This run uses the IHP SG13G2 PDK with a modified .lib file. The gates' delay, capacitance and power values were changed, so the results differ from those of the original IHP SG13G2. The other PDK files (.lef, .gds, wire RC) are unchanged.

**src/rtl/alu_pkg.sv**
```systemverilog
`default_nettype none
// ---------------------------------------------------------------------------
// alu_pkg : shared ALU control codes, ALUOp encodings and funct7 patterns
// Revision: 1.0
// ---------------------------------------------------------------------------
package alu_pkg;

  typedef enum logic [3:0] {
    ALU_AND  = 4'b0000,
    ALU_OR   = 4'b0001,
    ALU_ADD  = 4'b0010,
    ALU_XOR  = 4'b0011,
    ALU_SLL  = 4'b0100,
    ALU_SRL  = 4'b0101,
    ALU_SUB  = 4'b0110,
    ALU_SLT  = 4'b0111,
    ALU_SLTU = 4'b1000,
    ALU_SRA  = 4'b1001
  } alu_code_t;

  typedef enum logic [1:0] {
    ALUOP_MEM    = 2'b00,
    ALUOP_BRANCH = 2'b01,
    ALUOP_RTYPE  = 2'b10,
    ALUOP_ITYPE  = 2'b11
  } aluop_t;

  localparam logic [6:0] F7_BASE = 7'b0000000;
  localparam logic [6:0] F7_ALT  = 7'b0100000;

  // Operation selected by funct3 when funct7 carries the base pattern.
  function automatic alu_code_t base_op(input logic [2:0] funct3);
    case (funct3)
      3'b000:  return ALU_ADD;
      3'b001:  return ALU_SLL;
      3'b010:  return ALU_SLT;
      3'b011:  return ALU_SLTU;
      3'b100:  return ALU_XOR;
      3'b101:  return ALU_SRL;
      3'b110:  return ALU_OR;
      default: return ALU_AND;
    endcase
  endfunction

endpackage
`default_nettype wire

```
**src/rtl/alu_decode.sv**
```systemverilog
`default_nettype none
// ---------------------------------------------------------------------------
// alu_decode : combinational ALUOp/funct7/funct3 to ALU control code decode
// Revision: 1.0
// ---------------------------------------------------------------------------
module alu_decode (
  input  logic [1:0] ALUOp,
  input  logic [6:0] funct7,
  input  logic [2:0] funct3,
  output logic [3:0] code,
  output logic       illegal
);
  import alu_pkg::*;

  always_comb begin
    code    = ALU_ADD;
    illegal = 1'b0;
    case (ALUOp)
      ALUOP_MEM: code = ALU_ADD;
      ALUOP_BRANCH: begin
        case (funct3[2:1])
          2'b00:   code = ALU_SUB;
          2'b10:   code = ALU_SLT;
          2'b11:   code = ALU_SLTU;
          default: illegal = 1'b1;
        endcase
      end
      ALUOP_RTYPE: begin
        if (funct7 == F7_BASE)                         code = base_op(funct3);
        else if (funct7 == F7_ALT && funct3 == 3'b000) code = ALU_SUB;
        else if (funct7 == F7_ALT && funct3 == 3'b101) code = ALU_SRA;
        else                                           illegal = 1'b1;
      end
      default: begin
        // Immediate forms ignore funct7 except for the shift encodings.
        case (funct3)
          3'b001: begin
            if (funct7 == F7_BASE) code = ALU_SLL;
            else                   illegal = 1'b1;
          end
          3'b101: begin
            if (funct7 == F7_BASE)     code = ALU_SRL;
            else if (funct7 == F7_ALT) code = ALU_SRA;
            else                       illegal = 1'b1;
          end
          default: code = base_op(funct3);
        endcase
      end
    endcase
    if (illegal) code = ALU_ADD;
  end

endmodule
`default_nettype wire

```
**src/rtl/alu_control_pipe.sv**
```systemverilog
`default_nettype none
// ---------------------------------------------------------------------------
// alu_control_pipe : ALU control decode followed by an elastic valid/ready pipe
// Revision: 1.0
// ---------------------------------------------------------------------------
module alu_control_pipe #(
  parameter int STAGES = 2,
  parameter int CTRL_W = 4,
  parameter int CNT_W  = 8
) (
  input  logic              clock,
  input  logic              reset_n,
  input  logic              in_valid,
  output logic              in_ready,
  input  logic [1:0]        ALUOp,
  input  logic [6:0]        funct7,
  input  logic [2:0]        funct3,
  input  logic              flush,
  output logic              out_valid,
  input  logic              out_ready,
  output logic [CTRL_W-1:0] outALUControl,
  output logic              illegal,
  output logic [CNT_W-1:0]  illegal_count
);
  import alu_pkg::*;

  logic [3:0]        dec_code;
  logic              dec_ill;
  logic              rdy_q;
  logic              accept;
  logic [STAGES-1:0] valid_q, valid_d, move;
  logic [STAGES:0]   take, load;
  logic [CTRL_W-1:0] code_q   [STAGES];
  logic [CTRL_W-1:0] code_src [STAGES+1];
  logic              ill_q    [STAGES];
  logic              ill_src  [STAGES+1];
  logic [CNT_W-1:0]  cnt_q, cnt_d;

  alu_decode u_decode (
    .ALUOp   (ALUOp),
    .funct7  (funct7),
    .funct3  (funct3),
    .code    (dec_code),
    .illegal (dec_ill)
  );

  // take[k]: slot k can receive this cycle; take[STAGES] is the consumer.
  always_comb begin
    logic [STAGES:0]   t;
    logic [STAGES-1:0] m;
    t         = '0;
    m         = '0;
    t[STAGES] = out_ready;
    for (int k = STAGES - 1; k >= 0; k--) begin
      m[k] = valid_q[k] & t[k+1];
      t[k] = ~valid_q[k] | m[k];
    end
    take = t;
    move = m;
  end

  assign in_ready = rdy_q & take[0] & ~flush;
  assign accept   = in_valid & in_ready;
  assign load     = {move, accept};

  assign code_src[0] = CTRL_W'(dec_code);
  assign ill_src[0]  = dec_ill;

  always_comb begin
    valid_d = valid_q;
    for (int k = 0; k < STAGES; k++) begin
      if (flush)        valid_d[k] = 1'b0;
      else if (load[k]) valid_d[k] = 1'b1;
      else if (move[k]) valid_d[k] = 1'b0;
    end
  end

  assign cnt_d = (accept && dec_ill && !(&cnt_q)) ? cnt_q + CNT_W'(1) : cnt_q;

  always_ff @(posedge clock or negedge reset_n) begin
    if (!reset_n) begin
      rdy_q   <= 1'b0;
      valid_q <= '0;
      cnt_q   <= '0;
    end else begin
      rdy_q   <= 1'b1;
      valid_q <= valid_d;
      cnt_q   <= cnt_d;
    end
  end

  for (genvar k = 0; k < STAGES; k++) begin : g_stage
    assign code_src[k+1] = code_q[k];
    assign ill_src[k+1]  = ill_q[k];

    always_ff @(posedge clock or negedge reset_n) begin
      if (!reset_n) begin
        code_q[k] <= '0;
        ill_q[k]  <= 1'b0;
      end else if (load[k]) begin
        code_q[k] <= code_src[k];
        ill_q[k]  <= ill_src[k];
      end
    end
  end

  assign out_valid     = valid_q[STAGES-1];
  assign outALUControl = code_q[STAGES-1];
  assign illegal       = ill_q[STAGES-1];
  assign illegal_count = cnt_q;

endmodule
`default_nettype wire

```
**config.mk**
```make
export PLATFORM = ihp-sg13g2
export DESIGN_NAME = alu_control_pipe
export DESIGN_NICKNAME = d
export VERILOG_FILES = /design/src/rtl/alu_pkg.sv /design/src/rtl/alu_decode.sv /design/src/rtl/alu_control_pipe.sv
export SDC_FILE = /design/constraint.sdc
export NUM_CORES = 1
export LEC_CHECK = 0
export ABC_AREA = 1
export BUFFER_PORTS_ARGS = -buffer_cell sg13g2_buf_2
export CAP_MARGIN = 20
export CORE_ASPECT_RATIO = 1.75
export CORE_MARGIN = 18
export CORE_UTILIZATION = 30
export DETAILED_ROUTE_END_ITERATION = 6
export LIB_FILES = /design/modified/sg13g2_stdcell_typ_1p20V_25C.lib
export PLACE_DENSITY = 0.61
export SETUP_SLACK_MARGIN = 0.3
export SLEW_MARGIN = 25
export SYNTH_ARGS = -nofsm -noshare
export SYNTH_HDL_FRONTEND = slang
export SYNTH_SLANG_ARGS = --single-unit
```
**constraint.sdc**
```tcl
create_clock -name clock -period 1.1 [get_ports clock]
set_clock_uncertainty 0.1 [all_clocks]
set_input_delay 0 -clock clock [delete_from_list [all_inputs] [get_ports clock]]
set_output_delay 0 -clock clock [all_outputs]
set_load 0.01 [all_outputs]
```
**ihp-sg13g2_excerpts/config.mk**
```make
# Some lines of ihp-sg13g2/config.mk
# A value set with ?= is a default, which the design's own settings replace.
export DONT_USE_CELLS += \
sg13g2_lgcp_1 \
sg13g2_sighold \
sg13g2_slgcp_1 \
sg13g2_dfrbp_2
export IO_PLACER_V ?= Metal2
export IO_PLACER_H ?= Metal3
export MIN_ROUTING_LAYER    ?= Metal2
export MAX_ROUTING_LAYER    ?= Metal5
```
**ihp-sg13g2_excerpts/tech.lef**
```lef
# Some lines of ihp-sg13g2/lef/sg13g2_tech.lef
LAYER Metal2
  TYPE ROUTING ;
  DIRECTION VERTICAL ;
  PITCH 0.48 ;
  WIDTH 0.20 ;
END Metal2
LAYER Metal3
  TYPE ROUTING ;
  DIRECTION HORIZONTAL ;
  PITCH 0.42 ;
  WIDTH 0.20 ;
END Metal3
LAYER Metal4
  TYPE ROUTING ;
  DIRECTION VERTICAL ;
  PITCH 0.48 ;
  WIDTH 0.20 ;
END Metal4
LAYER Metal5
  TYPE ROUTING ;
  DIRECTION HORIZONTAL ;
  PITCH 0.42 ;
  WIDTH 0.20 ;
END Metal5
# Some lines of ihp-sg13g2/lef/sg13g2_stdcell.lef
SITE CoreSite
  CLASS CORE ;
  SIZE 0.48 BY 3.78 ;
END CoreSite
```
**ihp-sg13g2_excerpts/setRC.tcl**
```tcl
# Some lines of ihp-sg13g2/setRC.tcl
# Resistance in kohm and capacitance in pF, per um of wire. Final timing uses extracted values instead.
set_layer_rc -layer Metal2 -resistance 2.53519E-03 -capacitance 1.69121E-04
set_layer_rc -layer Metal3 -resistance 1.54329E-03 -capacitance 1.82832E-04
set_layer_rc -layer Metal4 -resistance 6.31424E-04 -capacitance 1.66454E-04
set_layer_rc -layer Metal5 -resistance 6.84051E-04 -capacitance 8.57431E-05
set_wire_rc -signal -resistance 2.07259E-03 -capacitance 1.73072E-04
set_wire_rc -clock -resistance 2.48603E-03 -capacitance 1.44812E-04
```
**ihp-sg13g2_excerpts/modified/cells.lib**
```liberty
/* Modified .lib (not the original IHP SG13G2 values) */
/* Excerpt of the modified library that the flow read. It holds, for a selection of cell families,
   the type with the most total area after synthesis of run 1. It also covers part of the worst
   setup path after layout of run 1. Some of that path's arcs have their delay table, with only the
   index points near the path's slews and loads. The other tables are samples, cut to their first
   index points. Other cells, attributes and tables are omitted. */
/* /design/modified/sg13g2_stdcell_typ_1p20V_25C.lib (modified) */
library (sg13g2_stdcell_typ_1p20V_25C) {
  delay_model : table_lookup;
  capacitive_load_unit (1,pf);
  leakage_power_unit : "1pW";
  time_unit : "1ns";
  voltage_unit : "1V";
  nom_voltage : 1.2;
  power_lut_template (POWER_7x7ds1) {
    variable_1 : input_transition_time;
    variable_2 : total_output_net_capacitance;
  }
  lu_table_template (TIMING_DELAY_7x7ds1) {
    variable_1 : input_net_transition;
    variable_2 : total_output_net_capacitance;
  }
  power_lut_template (passive_POWER_7x1ds1) {
    variable_1 : input_transition_time;
  }
  cell (sg13g2_a21oi_1) {
    area : 9.072;
    cell_leakage_power : 83.5682;
    pin (Y) {
      direction : "output";
      function : "!((A1*A2)+B1)";
      max_capacitance : 0.3;
      timing () {
        related_pin : "A1";
        timing_sense : negative_unate;
        timing_type : combinational;
        cell_rise (TIMING_DELAY_7x7ds1) {
          index_1 ("0.0186, 0.0966, 0.174");
          index_2 ("0.001, 0.0234");
          values ( \
            "0.0562922, 0.214444", \
            "0.0871774, 0.253394", \
            "0.104084, 0.286142" \
          );
        }
      }
    }
    pin (A1) {
      direction : "input";
      capacitance : 0.00352629;
    }
    pin (A2) {
      direction : "input";
      capacitance : 0.0035679;
    }
    pin (B1) {
      direction : "input";
      capacitance : 0.0033676;
    }
  }
  cell (sg13g2_and2_1) {
    area : 9.072;
    cell_leakage_power : 141.738;
    pin (X) {
      direction : "output";
      function : "(A*B)";
      max_capacitance : 0.3;
      timing () {
        related_pin : "A";
        timing_sense : positive_unate;
        timing_type : combinational;
        cell_rise (TIMING_DELAY_7x7ds1) {
          index_1 ("0.0186, 0.0966, 0.174");
          index_2 ("0.001, 0.0234");
          values ( \
            "0.0464082, 0.0945574", \
            "0.068941, 0.117772", \
            "0.0837277, 0.133136" \
          );
        }
      }
    }
    pin (A) {
      direction : "input";
      capacitance : 0.00231373;
    }
    pin (B) {
      direction : "input";
      capacitance : 0.00230787;
    }
  }
  cell (sg13g2_buf_1) {
    area : 7.2576;
    cell_leakage_power : 92.6663;
    pin (X) {
      direction : "output";
      function : "A";
      max_capacitance : 0.3;
      timing () {
        related_pin : "A";
        timing_sense : positive_unate;
        timing_type : combinational;
        cell_rise (TIMING_DELAY_7x7ds1) {
          index_1 ("0.0186, 0.0966");
          index_2 ("0.001, 0.0234");
          values ( \
            "0.0318086, 0.0738016", \
            "0.0531036, 0.0955059" \
          );
        }
      }
    }
    pin (A) {
      direction : "input";
      capacitance : 0.00221812;
    }
  }
  cell (sg13g2_dfrbpq_1) {
    area : 48.9888;
    cell_leakage_power : 367.572;
    pin (Q) {
      direction : "output";
      function : "IQ";
      max_capacitance : 0.3;
    }
    pin (CLK) {
      direction : "input";
      capacitance : 0.0026035;
      internal_power () {
        rise_power (passive_POWER_7x1ds1) {
          index_1 ("0.0186, 0.0966");
          values ( \
            "0.00762229, 0.00735574" \
          );
        }
      }
    }
    pin (D) {
      direction : "input";
      capacitance : 0.00133444;
    }
    pin (RESET_B) {
      direction : "input";
      capacitance : 0.00478146;
    }
    ff (IQ,IQN) {
      clear : "RESET_B'";
      clocked_on : "CLK";
      next_state : "D";
    }
  }
  cell (sg13g2_dfrbpq_2) {
    area : 50.8032;
    pin (Q) {
      direction : "output";
      function : "IQ";
      max_capacitance : 0.6;
      timing () {
        related_pin : "CLK";
        timing_sense : non_unate;
        timing_type : rising_edge;
        cell_rise (TIMING_DELAY_7x7ds1) {
          index_1 ("0.0186, 0.0966");
          index_2 ("0.001, 0.0468, 0.078");
          values ( \
            "0.174178, 0.248815, 0.294116", \
            "0.213229, 0.287856, 0.333123" \
          );
        }
      }
    }
    pin (CLK) {
      direction : "input";
      capacitance : 0.00261232;
    }
    pin (D) {
      direction : "input";
      capacitance : 0.00133788;
    }
    pin (RESET_B) {
      direction : "input";
      capacitance : 0.00482288;
    }
    ff (IQ,IQN) {
      clear : "RESET_B'";
      clocked_on : "CLK";
      next_state : "D";
    }
  }
  cell (sg13g2_inv_1) {
    area : 5.4432;
    cell_leakage_power : 41.5821;
    pin (Y) {
      direction : "output";
      function : "!(A)";
      max_capacitance : 0.3;
      timing () {
        related_pin : "A";
        timing_sense : negative_unate;
        timing_type : combinational;
        cell_rise (TIMING_DELAY_7x7ds1) {
          index_1 ("0.0186, 0.0966");
          index_2 ("0.001, 0.0234");
          values ( \
            "0.0170687, 0.0704644", \
            "0.0330617, 0.105725" \
          );
        }
      }
    }
    pin (A) {
      direction : "input";
      capacitance : 0.00309685;
    }
  }
  cell (sg13g2_mux2_1) {
    area : 18.144;
    cell_leakage_power : 312.851;
    pin (X) {
      direction : "output";
      function : "(!S*A0)+(S*A1)";
      max_capacitance : 0.3;
      timing () {
        related_pin : "A0";
        timing_sense : positive_unate;
        timing_type : combinational;
        cell_rise (TIMING_DELAY_7x7ds1) {
          index_1 ("0.0186, 0.0966");
          index_2 ("0.001, 0.0234");
          values ( \
            "0.0692086, 0.131073", \
            "0.100319, 0.162475" \
          );
        }
      }
    }
    pin (A0) {
      direction : "input";
      capacitance : 0.00266933;
    }
    pin (A1) {
      direction : "input";
      capacitance : 0.00276923;
    }
    pin (S) {
      direction : "input";
      capacitance : 0.0048483;
    }
  }
  cell (sg13g2_nand2_1) {
    area : 7.2576;
    cell_leakage_power : 65.8089;
    pin (Y) {
      direction : "output";
      function : "!(A*B)";
      max_capacitance : 0.3;
      internal_power () {
        related_pin : "B";
        rise_power (POWER_7x7ds1) {
          index_1 ("0.0186, 0.0966, 0.174");
          index_2 ("0.001, 0.0234, 0.039");
          values ( \
            "0.00115089, 0.00123794, 0.00122338", \
            "0.00106088, 0.00115762, 0.00116069", \
            "0.00112952, 0.00112124, 0.00114313" \
          );
        }
      }
    }
    pin (A) {
      direction : "input";
      capacitance : 0.00328996;
    }
    pin (B) {
      direction : "input";
      capacitance : 0.00339506;
    }
  }
  cell (sg13g2_nand3_1) {
    area : 9.072;
    pin (Y) {
      direction : "output";
      function : "!(A*B*C)";
      max_capacitance : 0.3;
      timing () {
        related_pin : "A";
        timing_sense : negative_unate;
        timing_type : combinational;
        cell_fall (TIMING_DELAY_7x7ds1) {
          index_1 ("0.0186, 0.0966");
          index_2 ("0.001, 0.0234");
          values ( \
            "0.0417331, 0.171231", \
            "0.0659496, 0.206227" \
          );
        }
      }
    }
    pin (A) {
      direction : "input";
      capacitance : 0.00328294;
    }
    pin (B) {
      direction : "input";
      capacitance : 0.00343082;
    }
    pin (C) {
      direction : "input";
      capacitance : 0.00339625;
    }
  }
  cell (sg13g2_nor2_1) {
    area : 7.2576;
    cell_leakage_power : 50.5833;
    pin (Y) {
      direction : "output";
      function : "!(A+B)";
      max_capacitance : 0.3;
      timing () {
        related_pin : "A";
        timing_sense : negative_unate;
        timing_type : combinational;
        cell_rise (TIMING_DELAY_7x7ds1) {
          index_1 ("0.0186, 0.0966, 0.174");
          index_2 ("0.001, 0.0234");
          values ( \
            "0.0343973, 0.141792", \
            "0.0538007, 0.167313", \
            "0.0643438, 0.189581" \
          );
        }
      }
      internal_power () {
        related_pin : "B";
        rise_power (POWER_7x7ds1) {
          index_1 ("0.0186, 0.0966, 0.174");
          index_2 ("0.001, 0.0234, 0.039");
          values ( \
            "0.00148145, 0.00175854, 0.0017602", \
            "0.00142613, 0.00159055, 0.00161411", \
            "0.00152832, 0.00157588, 0.00158851" \
          );
        }
      }
    }
    pin (A) {
      direction : "input";
      capacitance : 0.00328393;
    }
    pin (B) {
      direction : "input";
      capacitance : 0.00315258;
    }
  }
  cell (sg13g2_o21ai_1) {
    area : 9.072;
    cell_leakage_power : 155.767;
    pin (Y) {
      direction : "output";
      function : "!((A1+A2)*B1)";
      max_capacitance : 0.3;
      timing () {
        related_pin : "A2";
        timing_sense : negative_unate;
        timing_type : combinational;
        cell_rise (TIMING_DELAY_7x7ds1) {
          index_1 ("0.0186, 0.0966");
          index_2 ("0.001, 0.0234, 0.039");
          values ( \
            "0.043278, 0.160109, 0.239565", \
            "0.0650441, 0.186474, 0.26619" \
          );
        }
      }
    }
    pin (A1) {
      direction : "input";
      capacitance : 0.00367499;
    }
    pin (A2) {
      direction : "input";
      capacitance : 0.00364125;
    }
    pin (B1) {
      direction : "input";
      capacitance : 0.0034985;
    }
  }
  cell (sg13g2_tiehi) {
    area : 7.2576;
    cell_leakage_power : 53.4208;
    pin (L_HI) {
      direction : "output";
      function : "1";
    }
  }
  cell (sg13g2_xor2_1) {
    area : 14.5152;
    cell_leakage_power : 131.22;
    pin (X) {
      direction : "output";
      function : "(A^B)";
      max_capacitance : 0.3;
      timing () {
        related_pin : "A";
        timing_sense : non_unate;
        timing_type : combinational;
        cell_rise (TIMING_DELAY_7x7ds1) {
          index_1 ("0.0186, 0.0966");
          index_2 ("0.001, 0.0234, 0.039");
          values ( \
            "0.0475682, 0.15444, 0.227637", \
            "0.0707451, 0.181251, 0.254686" \
          );
        }
      }
    }
    pin (A) {
      direction : "input";
      capacitance : 0.00517074;
    }
    pin (B) {
      direction : "input";
      capacitance : 0.00462205;
    }
  }
}
```
# results with the modified .lib
# [Use of the excerpt's cells after synthesis of run 1]
[synth_cells_by_type] cell_type="dfrbpq_1" count=21 area_um2=1028.8
[synth_cells_by_type] cell_type="nor2_1" count=35 area_um2=254.0
[synth_cells_by_type] cell_type="nand2_1" count=20 area_um2=145.2
[synth_cells_by_type] cell_type="o21ai_1" count=10 area_um2=90.7
[synth_cells_by_type] cell_type="inv_1" count=16 area_um2=87.1
[synth_cells_by_type] cell_type="mux2_1" count=4 area_um2=72.6
[synth_cells_by_type] cell_type="xor2_1" count=4 area_um2=58.1
[synth_cells_by_type] cell_type="a21oi_1" count=4 area_um2=36.3
[synth_cells_by_type] cell_type="buf_1" count=4 area_um2=29.0
[synth_cells_by_type] cell_type="nand3_1" count=3 area_um2=27.2
[synth_cells_by_type] cell_type="and2_1" count=2 area_um2=18.1
[synth_cells_by_type] cell_type="tiehi" count=1 area_um2=7.3
[synth_cells_by_type] cell_type="other types (10)" count=36 area_um2=366.5
[synth_cells_by_type] cell_type="all cells" count=160 area_um2=2220.8

# [Cell delays on the worst setup path of the routed design of run 1]
# With extracted wires. A load is pins plus wire; the timer also models wire resistance, so a delay can differ from the table's value at that load.
[layout_launch] path_kind="register to register" launch_clk_at_ns=0.1140
[layout_arcs] cell_type="dfrbpq_2" arc="CLK->Q" edges="rise->rise" input_wire_delay_ns=0.0000 input_slew_ns=0.0246 load_cap_pF=0.0117 arc_delay_ns=0.1945 t_out_ns=0.3086
[layout_arcs] cell_type="nand2_2" arc="B->Y" edges="rise->fall" input_wire_delay_ns=0.0001 input_slew_ns=0.0391 load_cap_pF=0.0103 arc_delay_ns=0.0576 t_out_ns=0.3663
[layout_arcs] cell_type="nor2b_2" arc="A->Y" edges="fall->rise" input_wire_delay_ns=0.0001 input_slew_ns=0.0415 load_cap_pF=0.0127 arc_delay_ns=0.0596 t_out_ns=0.4259
[layout_arcs] cell_type="nand2_2" arc="A->Y" edges="rise->fall" input_wire_delay_ns=0.0001 input_slew_ns=0.0580 load_cap_pF=0.0131 arc_delay_ns=0.0641 t_out_ns=0.4901
[layout_arcs] cell_type="nor2b_2" arc="A->Y" edges="fall->rise" input_wire_delay_ns=0.0002 input_slew_ns=0.0550 load_cap_pF=0.0071 arc_delay_ns=0.0488 t_out_ns=0.5391
[layout_arcs] cell_type="nand3_1" arc="A->Y" edges="rise->fall" input_wire_delay_ns=0.0000 input_slew_ns=0.0428 load_cap_pF=0.0086 arc_delay_ns=0.0943 t_out_ns=0.6335
[layout_arcs] cell_type="o21ai_1" arc="A2->Y" edges="fall->rise" input_wire_delay_ns=0.0001 input_slew_ns=0.0940 load_cap_pF=0.0112 arc_delay_ns=0.1196 t_out_ns=0.7532
[layout_arcs] cell_type="buf_2" arc="A->X" edges="rise->rise" input_wire_delay_ns=0.0001 input_slew_ns=0.1085 load_cap_pF=0.0291 arc_delay_ns=0.0900 t_out_ns=0.8433
[layout_arcs] cell_type="buf_1" arc="A->X" edges="rise->rise" input_wire_delay_ns=0.0005 input_slew_ns=0.0450 load_cap_pF=0.0061 arc_delay_ns=0.0485 t_out_ns=0.8923
[layout_arcs] cell_type="nor3_1" arc="B->Y" edges="rise->fall" input_wire_delay_ns=0.0001 input_slew_ns=0.0221 load_cap_pF=0.0039 arc_delay_ns=0.0288 t_out_ns=0.9212
[layout_arcs] cell_type="nor2_1" arc="A->Y" edges="fall->rise" input_wire_delay_ns=0.0000 input_slew_ns=0.0296 load_cap_pF=0.0023 arc_delay_ns=0.0435 t_out_ns=0.9647
[layout_path_end] t_arrival_ns=0.9647 required_time_ns=0.9943 slack_ns=0.0296

# results with the modified .lib
==> results of run 1 <==
## metal layers
| layer | track usage | up-vias |
|---|---|---|
| Metal1 | - | 676 |
| Metal2 | 0.142 | 498 |
| Metal3 | 0.0547 | 28 |
| Metal4 | 0 | 0 |
| Metal5 | 0 | - |
## worst min-delay path, delay by kind of cell
| kind | cells | cell delay (ns) |
|---|---|---|
| buffers and inverters | 3 | 0.13 |
| and+or+nand+nor | 1 | 0.04 |
| AOI/OAI and AO/OA | 1 | 0.03 |
## power breakdown
part | internal, mW | total (mW) | switching, mW
Clock | 0.213 | 0.382 | 0.169
Sequential | 0.885 | 0.978 | 0.0934
Combinational | 0.292 | 0.605 | 0.313
## cells in the mapped netlist
library cell / instances / area, µm²
mux2_1: 4 / 72.6
nor2_2: 6 / 65.3
nor3_1: 14 / 127
inv_1: 16 / 87.1
inv_2: 1 / 7.26
buf_1: 4 / 29.0
nand2_1: 20 / 145
nor4_1: 1 / 10.9
o21ai_1: 10 / 90.7
nand2_2: 1 / 10.9
dfrbpq_1: 21 / 1030
nor2_1: 35 / 254
nor2b_2: 1 / 12.7
buf_2: 1 / 9.07
and2_1: 2 / 18.1
tiehi: 1 / 7.26
nand3_1: 3 / 27.2
nor2b_1: 7 / 63.5
a21oi_1: 4 / 36.3
xor2_1: 4 / 58.1
xnor2_1: 3 / 43.5
nor3_2: 1 / 16.3
## area by class of cell
| class | count | area (µm²) |
|---|---|---|
| Timing Repair Buffer | 77 | 689 |
| Inverter | 17 | 99.8 |
| Tie cell | 1 | 7.26 |
| Clock buffer | 8 | 99.8 |
| Fill cell | 468 | 4050 |
| Sequential cell | 21 | 1030 |
| Multi-Input combinational cell | 116 | 1120 |
## cell families (layout without fill, tap and decap cells)
family,Yosys count,after routing,share of synthesized area
DFF,21,21,0.463
buffers and inverters,22,102,0.0596
and+or+nand+nor,91,91,0.338
AOI/OAI and AO/OA,14,14,0.0572
xor gates and xnor gates,7,7,0.0458
other,1,1,0.00327
muxes,4,4,0.0327
## final timing paths
path	from	end	slack (ns)	depth (start not counted)
max	illegal_count[1]	illegal_count[3]	0.03	10
min	in_valid	valid_q[0]	0.02	5
max reg2reg	illegal_count[1]	illegal_count[3]	0.03	10
min reg2reg	code_q[4]	code_q[4]	0.19	2
max in group asynchronous	reset_n	outALUControl[2]	0.51	3
min in group asynchronous	reset_n	valid_q[1]	0.19	2
## state kept, by name (all words and copies together), names as in the netlist
name and flops:
code_q 4, ill_q 1, illegal 1, illegal_count 8, outALUControl 4, rdy_q 1
valid_q 2
## timing repair
item                                    4_1_cts  5_1_grt
endpoints found under the setup margin       15       19
cloned                                        0        0
setup buffers                                24        8
hold endpoints to repair                      7        0
pin swaps                                    11       10
hold buffers                                  2        0
gates resized for setup                      10       12
==> results.py, run 1 <==
metrics = {
    "status": {
        "status": "finished clean",
    },
    "die": {
        "core_area_um2": 7100,
        "die_h_um": 150,
        "fp-row-count": 29,
        "taps": 0,
        "dieArea_um2": 15100,
        "start_util": 0.313,
        "io_pins": 32,
        "die_w_um": 101,
    },
    "placement": {
        "dp_slack_ns": 0.0149,
        "gp_congestion": 0.538,
        "placed_cell_area_um2": 2590,
        "dp_cells": 198,
        "dp_hpwl_um": 3320,
        "portBuffers": 31,
    },
    "synthesis": {
        "avgSynthCellArea_um2": 13.9,
        "synthesis.area_um2": 2220,
        "synth-seq-cells": 21,
        "synthesis.nets": 177,
        "synth_cells": 160,
        "yosysWarnings": 1,
        "ys_seq_area_frac": 0.463,
        "yosysUniqueCellTypes": 22,
    },
    "drt": {
        "wl_metal4_um": 147,
        "via_per_inst": 5.01,
        "dr.pass1.iters": 4,
        "first_iter_violations": 65,
        "routed_wl_um": 4710,
        "routedWlPerCell_um": 19.6,
        "drt-metal2-wl_um": 2980,
        "vias": 1202,
        "top_layer": "Metal4",
        "ant_nets": 0,
        "wl_metal3_um": 1580,
        "drc": 0,
    },
    "sta": {
        "max_slew.worst_pin.slew_ns": 0.187,
        "fin_hold_ws_ns": 0.0214,
        "worst_slack_ns": 0.0296,
        "slew_viol_final": 0,
        "fmax_mhz": 934,
        "final.setup.tns_ns": 0,
        "drv_fanout": 0,
        "hold_viol": 0,
        "min_period_over_period": 0.973,
        "fin_crit_ns": 1.07,
        "rsz0062_at_grt": "yes",
        "maxSlewHeadroom": 0.925,
        "setup_viol": 0,
    },
    "global_routing": {
        "grt_util_all_layers": 0.0455,
        "grt.overflow.total": 0,
        "grt_pass1_vias": 1212,
        "grt_max_degree": 9,
        "grt_pass1_wl_um": 7500,
        "antenna_found_initial": 0,
    },
    "pwr": {
        "total_power_mw": 1.97,
        "powerDensity_nw_per_um2": 644,
        "ir_drop_mv": 3.26,
        "p_leak_nw": 237,
    },
    "layout": {
        "fin_util": 0.430,
        "final_common_cell": "buf_2",
        "final_cells": 240,
        "antenna_cells": 0,
        "drive_gt1_frac": 0.317,
        "final_cell_mix": "buf_2 (38), buf_1 (37), nor2_1 (30)",
        "final_cell_area_um2": 3050,
        "fin_nets": 256,
        "area_delta_synth_final_pct": 37.4,
    },
    "setup_path": {
        "cp.required_ns": 0.99,
        "crit_family": "simple AND/OR/NAND/NOR gates",
        "cp_num_buf_inv": 2,
        "cp_cell_sequence": "nand2_2 -> nor2b_2 -> nand2_2 -> nor2b_2 -> nand3_1 -> o21ai_1 -> buf_2 -> buf_1 -> nor3_1 -> nor2_1",
        "critPathCaptureType": "flop",
        "cp_max_fo": 6,
        "slowest_stage": "dfrbpq_2",
        "critical_path_arrival_ns": 0.96,
        "cp-start-kind": "flop",
        "critPathKind": "flop to flop",
        "cpPeakStageDelay_ns": 0.19,
    },
    "clock_tree": {
        "path_clk_slew_ns": 0.03,
        "h-tree-depth": 2,
        "cts_buffers": 5,
        "clk_path_buf_depth": 2,
        "clockRootBuffer": "buf_4",
        "clock_latency_ns": 0.12,
        "cts_sinks": 21,
        "cts_tree": "done",
    },
    "min_path": {
        "hold_class": "input pin to flop",
    },
    "run": {
        "drv_cap": 0,
    },
}
Power figures use the tool's default switching activity.
==> run 2, diff against run 1 <==
--- a/config.mk
+++ b/config.mk
@@ -8,12 +8,14 @@
 export ABC_AREA = 1
 export BUFFER_PORTS_ARGS = -buffer_cell sg13g2_buf_2
 export CAP_MARGIN = 20
+export CELL_PAD_IN_SITES_DETAIL_PLACEMENT = 0
+export CELL_PAD_IN_SITES_GLOBAL_PLACEMENT = 1
 export CORE_ASPECT_RATIO = 1.75
 export CORE_MARGIN = 18
 export CORE_UTILIZATION = 30
 export DETAILED_ROUTE_END_ITERATION = 6
 export LIB_FILES = /design/modified/sg13g2_stdcell_typ_1p20V_25C.lib
-export PLACE_DENSITY = 0.61
+export PLACE_DENSITY = 0.74
 export SETUP_SLACK_MARGIN = 0.3
 export SLEW_MARGIN = 25
 export SYNTH_ARGS = -nofsm -noshare
# results with the modified .lib
==> results.py, run 2 (synthesis gave the netlist of run 1 again) <==
metrics = {
    "setup_path": {
        "slowest_stage": "dfrbpq_2",
        "cp_num_buf_inv": 1,
        "cp.required_ns": 1.00,
        "crit_family": "simple AND/OR/NAND/NOR gates",
        "critPathKind": "flop to flop",
        "critical_path_arrival_ns": 0.92,
        "cp_cell_sequence": "nand2_2 -> nor2b_2 -> nand2_2 -> nor2b_2 -> nand3_1 -> o21ai_1 -> buf_2 -> nor3_1 -> nor2_1",
        "critPathCaptureType": "flop",
        "cpPeakStageDelay_ns": 0.20,
        "cp_max_fo": 6,
        "cp-start-kind": "flop",
    },
    "global_routing": {
        "grt_pass1_wl_um": 7470,
        "grt.overflow.total": 0,
        "grt_pass1_vias": 1243,
        "antenna_found_initial": 0,
        "grt_max_degree": 9,
        "grt_util_all_layers": 0.0453,
    },
    "layout": {
        "final_cell_mix": "buf_2 (38), buf_1 (33), nor2_1 (28)",
        "largest_reg_flops": 8,
        "antenna_cells": 0,
        "final_common_cell": "buf_2",
        "fin_util": 0.431,
        "fin_nets": 253,
        "area_delta_synth_final_pct": 37.9,
        "drive_gt1_frac": 0.338,
        "final_cells": 237,
        "fillers": 470,
    },
    "clock_tree": {
        "cts_sinks": 21,
        "clk_path_buf_depth": 2,
        "h-tree-depth": 2,
        "cts_tree": "done",
        "cts_buffers": 5,
        "path_clk_slew_ns": 0.03,
        "clockRootBuffer": "buf_4",
        "clock_latency_ns": 0.12,
    },
    "pwr": {
        "powerDensity_nw_per_um2": 659,
        "p_leak_nw": 236,
        "ir_drop_mv": 3.96,
    },
    "sta": {
        "min_period_over_period": 0.934,
        "max_slew.worst_pin.slew_ns": 0.164,
        "fin_crit_ns": 1.03,
        "worst_slack_ns": 0.0729,
        "setup_viol": 0,
        "fmax_mhz": 974,
        "maxSlewHeadroom": 0.934,
        "hold_viol": 0,
        "fin_hold_ws_ns": 0.0153,
        "drv_fanout": 0,
        "slew_viol_final": 0,
        "final.setup.tns_ns": 0,
        "rsz0062_at_grt": "yes",
    },
    "drt": {
        "routedWlPerCell_um": 19.7,
        "vias": 1200,
        "via_per_inst": 5.06,
        "dr.pass1.iters": 4,
        "ant_nets": 0,
        "first_iter_violations": 65,
        "routed_wl_um": 4670,
        "drc": 0,
    },
    "die": {
        "start_util": 0.313,
        "die_w_um": 101,
        "die_h_um": 150,
        "core_area_um2": 7100,
        "fp-row-count": 29,
        "io_pins": 32,
        "dieArea_um2": 15100,
        "taps": 0,
    },
    "placement": {
        "dp_hpwl_um": 3480,
        "gp_congestion": 0.479,
        "dp_cells": 200,
        "dp_slack_ns": 0.0383,
        "portBuffers": 31,
    },
    "run": {
        "drv_cap": 0,
    },
    "status": {
        "status": "finished clean",
    },
    "min_path": {
        "hold_class": "input pin to flop",
    },
}
## run 2: repair_timing
item | CTS | global route
setup buffers | 25 | 2
pin swaps | 11 | 12
hold buffers | 2 | 0
hold endpoints to repair | 4 | 0
endpoints found under the setup margin | 14 | 19
resized for setup | 11 | 14
## run 2: power breakdown
part / internal [mW] / switching, mW
clock: 0.213 / 0.175
combinational: 0.323 / 0.334
sequential: 0.885 / 0.0881
total: 1.42 / 0.597
## run 2: cell type report
class | instances | area, µm² | share of cell area
clock buffer | 8 | 99.8 | 0.0326
multi-input combinational | 116 | 1140 | 0.371
inverter | 17 | 99.8 | 0.0326
tie | 1 | 7.26 | 0.00237
timing repair buffer | 74 | 684 | 0.223
sequential | 21 | 1030 | 0.338
## run 2: path summary, 6_finish.rpt
path	endpoint	cells after the start	startpoint	slack (ns)
hold / removal	valid_q[1]	5	out_ready	0.02
min in group asynchronous	illegal_count[3]	2	reset_n	0.18
hold reg to reg	code_q[4]	2	code_q[4]	0.19
setup / recovery	illegal_count[2]	9	illegal_count[1]	0.07
setup reg to reg	illegal_count[2]	9	illegal_count[1]	0.07
max in group asynchronous	code_q[7]	3	reset_n	0.54
## run 2: worst reg2reg max path, stage by stage, from the launching register on
cell and delay [ns]:
dfrbpq_2 0.20, nand2_2 0.05, nor2b_2 0.06, nand2_2 0.06, nor2b_2 0.05, nand3_1 0.10
o21ai_1 0.11, buf_2 0.10, nor3_1 0.04, nor2_1 0.04
## run 2: layer usage
layer / GRT usage / vias up / routed length [µm]
Metal5: 0 / - / 0
Metal4: 0.000999 / 0 / 181
Metal3: 0.0584 / 23 / 1720
Metal2: 0.134 / 500 / 2770
Metal1: - / 677 / -
## run 2: through the flow
stage,cell area (µm²),power [mW]
finish,3060,2.02
detailed placement,2600,1.52
global placement,2600,1.52
global route,3060,2.15
floorplan,2260,1.28
CTS,2970,1.99
==> run 3, diff against run 2 <==
--- a/config.mk
+++ b/config.mk
@@ -5,7 +5,6 @@
 export SDC_FILE = /design/constraint.sdc
 export NUM_CORES = 1
 export LEC_CHECK = 0
-export ABC_AREA = 1
 export BUFFER_PORTS_ARGS = -buffer_cell sg13g2_buf_2
 export CAP_MARGIN = 20
 export CELL_PAD_IN_SITES_DETAIL_PLACEMENT = 0
@@ -15,7 +14,7 @@
 export CORE_UTILIZATION = 30
 export DETAILED_ROUTE_END_ITERATION = 6
 export LIB_FILES = /design/modified/sg13g2_stdcell_typ_1p20V_25C.lib
-export PLACE_DENSITY = 0.74
+export PLACE_DENSITY = 0.73
 export SETUP_SLACK_MARGIN = 0.3
 export SLEW_MARGIN = 25
 export SYNTH_ARGS = -nofsm -noshare
==> constraint.sdc (replaced) <==
create_clock -name clock -period 1.1 [get_ports clock]
set_clock_uncertainty 0.1 [all_clocks]
set_input_delay 0 -clock clock [delete_from_list [all_inputs] [get_ports clock]]
set_output_delay 0 -clock clock [all_outputs]
set_load 0.02 [all_outputs]
# results with the modified .lib
==> results.py, run 3 <==
metrics = {
    "min_path": {
        "hold_class": "input pin to flop",
    },
    "layout": {
        "drive_gt1_frac": 0.347,
        "final_cell_mix": "buf_2 (39), buf_1 (19), o21ai_1 (16)",
        "area_delta_synth_final_pct": 28.2,
        "antenna_cells": 0,
        "seqCellArea_um2": 1040,
        "final_common_cell": "buf_2",
        "final_cells": 196,
        "fin_nets": 212,
        "final_cell_area_um2": 2810,
        "fillers": 458,
        "multiInputGateArea_um2": 1070,
        "largest_reg_flops": 8,
    },
    "setup_path": {
        "cpPeakStageDelay_ns": 0.19,
        "cp.required_ns": 0.99,
        "slowest_stage": "dfrbpq_1",
        "cp-start-kind": "flop",
        "critPathCaptureType": "flop",
        "cp_cell_sequence": "nand3b_1 -> a21oi_2 -> buf_2 -> nand3_1 -> a21o_1 -> o21ai_1",
        "critical_path_arrival_ns": 0.88,
        "critPathKind": "flop to flop",
        "cp_max_fo": 4,
    },
    "drt": {
        "drc": 0,
        "vias": 1148,
        "routed_wl_um": 4560,
        "first_iter_violations": 54,
        "via_per_inst": 5.86,
        "dr.pass1.iters": 4,
        "routedWlPerCell_um": 23.3,
        "ant_nets": 0,
    },
    "global_routing": {
        "grt_pass1_vias": 1149,
        "grt_max_degree": 9,
        "antenna_found_initial": 0,
        "grt_pass1_wl_um": 7200,
        "grt.overflow.total": 0,
        "grt_util_all_layers": 0.0442,
    },
    "die": {
        "fp-row-count": 29,
        "die_h_um": 149,
        "start_util": 0.311,
        "die_w_um": 101,
        "io_pins": 32,
        "dieArea_um2": 15000,
        "taps": 0,
        "core_area_um2": 7050,
    },
    "synthesis": {
        "synth_cells": 137,
        "yosysTopAreaCell": "dfrbpq_1",
        "synthFlopType": "dfrbpq_1",
        "synth_top_area_frac": 0.469,
        "ys_seq_area_frac": 0.469,
        "synth-seq-cells": 21,
        "yosysWarnings": 1,
        "synth_most_common_cell": "dfrbpq_1",
        "ys_top_cells_by_count": "dfrbpq_1 (21), o21ai_1 (16), nand2_1 (12), nor2_1 (9), a21oi_1 (8)",
        "avgSynthCellArea_um2": 16.0,
        "yosysUniqueCellTypes": 32,
        "synthTopCellsByArea": "dfrbpq_1 (47%), o21ai_1 (6.6%), mux2_1 (5.8%), nand2_1 (4.0%), a21oi_1 (3.3%)",
        "synthesis.area_um2": 2190,
        "synthesis.nets": 154,
    },
    "pwr": {
        "power_frac_seq": 0.522,
        "power.switching_uw": 485,
        "clock_power_share": 0.215,
        "switching_share": 0.279,
        "p_int_mw": 1.25,
        "ir_drop_mv": 2.68,
        "comb_power_share": 0.263,
        "powerDensity_nw_per_um2": 619,
        "p_leak_nw": 251,
    },
    "clock_tree": {
        "clockRootBuffer": "buf_4",
        "path_clk_slew_ns": 0.03,
        "clock_latency_ns": 0.11,
        "cts_buffers": 5,
        "h-tree-depth": 2,
        "cts_sinks": 21,
        "clk_path_buf_depth": 2,
        "cts_tree": "done",
    },
    "sta": {
        "rsz0062_at_grt": "yes",
        "setup_viol": 0,
        "min_period_over_period": 0.903,
        "slew_viol_final": 0,
        "worst_slack_ns": 0.107,
        "fmax_mhz": 1010,
        "drv_fanout": 0,
        "hold_viol": 0,
        "max_slew.worst_pin.slew_ns": 0.171,
        "maxSlewHeadroom": 0.932,
        "fin_crit_ns": 0.993,
        "final.setup.tns_ns": 0,
    },
    "placement": {
        "gp_congestion": 0.541,
        "dp_cells": 169,
        "placed_cell_area_um2": 2490,
        "dp_slack_ns": 0.0346,
        "portBuffers": 31,
        "dp_hpwl_um": 3520,
    },
    "run": {
        "drv_cap": 0,
    },
    "status": {
        "status": "finished clean",
    },
}
run 3: final timing paths:
path / endpoint / slack, ns / depth (start not counted) / start
setup / recovery: illegal_count[3] / 0.11 / 6 / rdy_q
max in group asynchronous: valid_q[0] / 0.44 / 4 / reset_n
hold / removal: code_q[6] / 0.04 / 3 / ALUOp[0]
hold reg to reg: code_q[4] / 0.18 / 2 / code_q[4]
setup reg to reg: illegal_count[3] / 0.11 / 6 / rdy_q
min in group asynchronous: illegal_count[1] / 0.20 / 2 / reset_n
run 3: cell families (layout without fill, tap and decap cells):
| group | count (synthesis) | in the layout | share of synthesized area |
|---|---|---|---|
| AOI/OAI and AO/OA | 34 | 34 | 0.156 |
| xor gates and xnor gates | 4 | 4 | 0.0265 |
| buffers and inverters | 17 | 76 | 0.0629 |
| DFF | 21 | 21 | 0.469 |
| other | 1 | 1 | 0.00331 |
| and+or+nand+nor | 53 | 53 | 0.224 |
| muxes | 7 | 7 | 0.0579 |
run 3: worst max-delay path: cells and delay by family (launching register included):
kind | cells | cell delay (ns)
and+or+nand+nor | 2 | 0.17
AOI/OAI and AO/OA | 3 | 0.32
DFF | 1 | 0.19
buffers and inverters | 1 | 0.08
run 3: metrics by stage:
step	utilization	hold slack [ns]	power, mW
global route	0.399	0.0694	1.84
detailed placement	0.353	0.0207	1.30
finish	0.399	0.0436	1.74
CTS	0.390	0.0199	1.71
floorplan	-	-0.0421	1.14
global placement	0.353	0.0192	1.29
run 3: routing by layer:
layer | routed length, µm | up-vias | global-route usage | share of wire
Metal5 | 4 | - | 0 | 0.00088
Metal4 | 66 | 2 | 0 | 0.014
Metal3 | 1600 | 22 | 0.0534 | 0.35
Metal2 | 2890 | 516 | 0.131 | 0.63
Metal1 | - | 608 | - | -
run 3: timing repair:
action	4_1_cts	5_1_grt
endpoints found under the setup margin	19	20
setup buffers	9	7
hold endpoints to repair	9	0
gates resized for setup	10	5
pin swaps	6	5
hold buffers	3	0
cloned	0	0
run 3: cell type report:
class                   instances  area share
multi-input cells              98       0.380
flip-flops and latches         21       0.370
repair buffers                 60       0.196
clock buffers                   8      0.0355
inverters                       8      0.0161
tie cells                       1     0.00258
run 3: power groups by stage:
stage               Sequential, mW  Combinational (mW)  Clock (mW)
finish                       0.908               0.457       0.374
global route                 0.920               0.498       0.421
CTS                          0.926               0.402       0.385
detailed placement           0.940               0.363           0
global placement             0.936               0.358           0
floorplan                    0.965               0.174           0
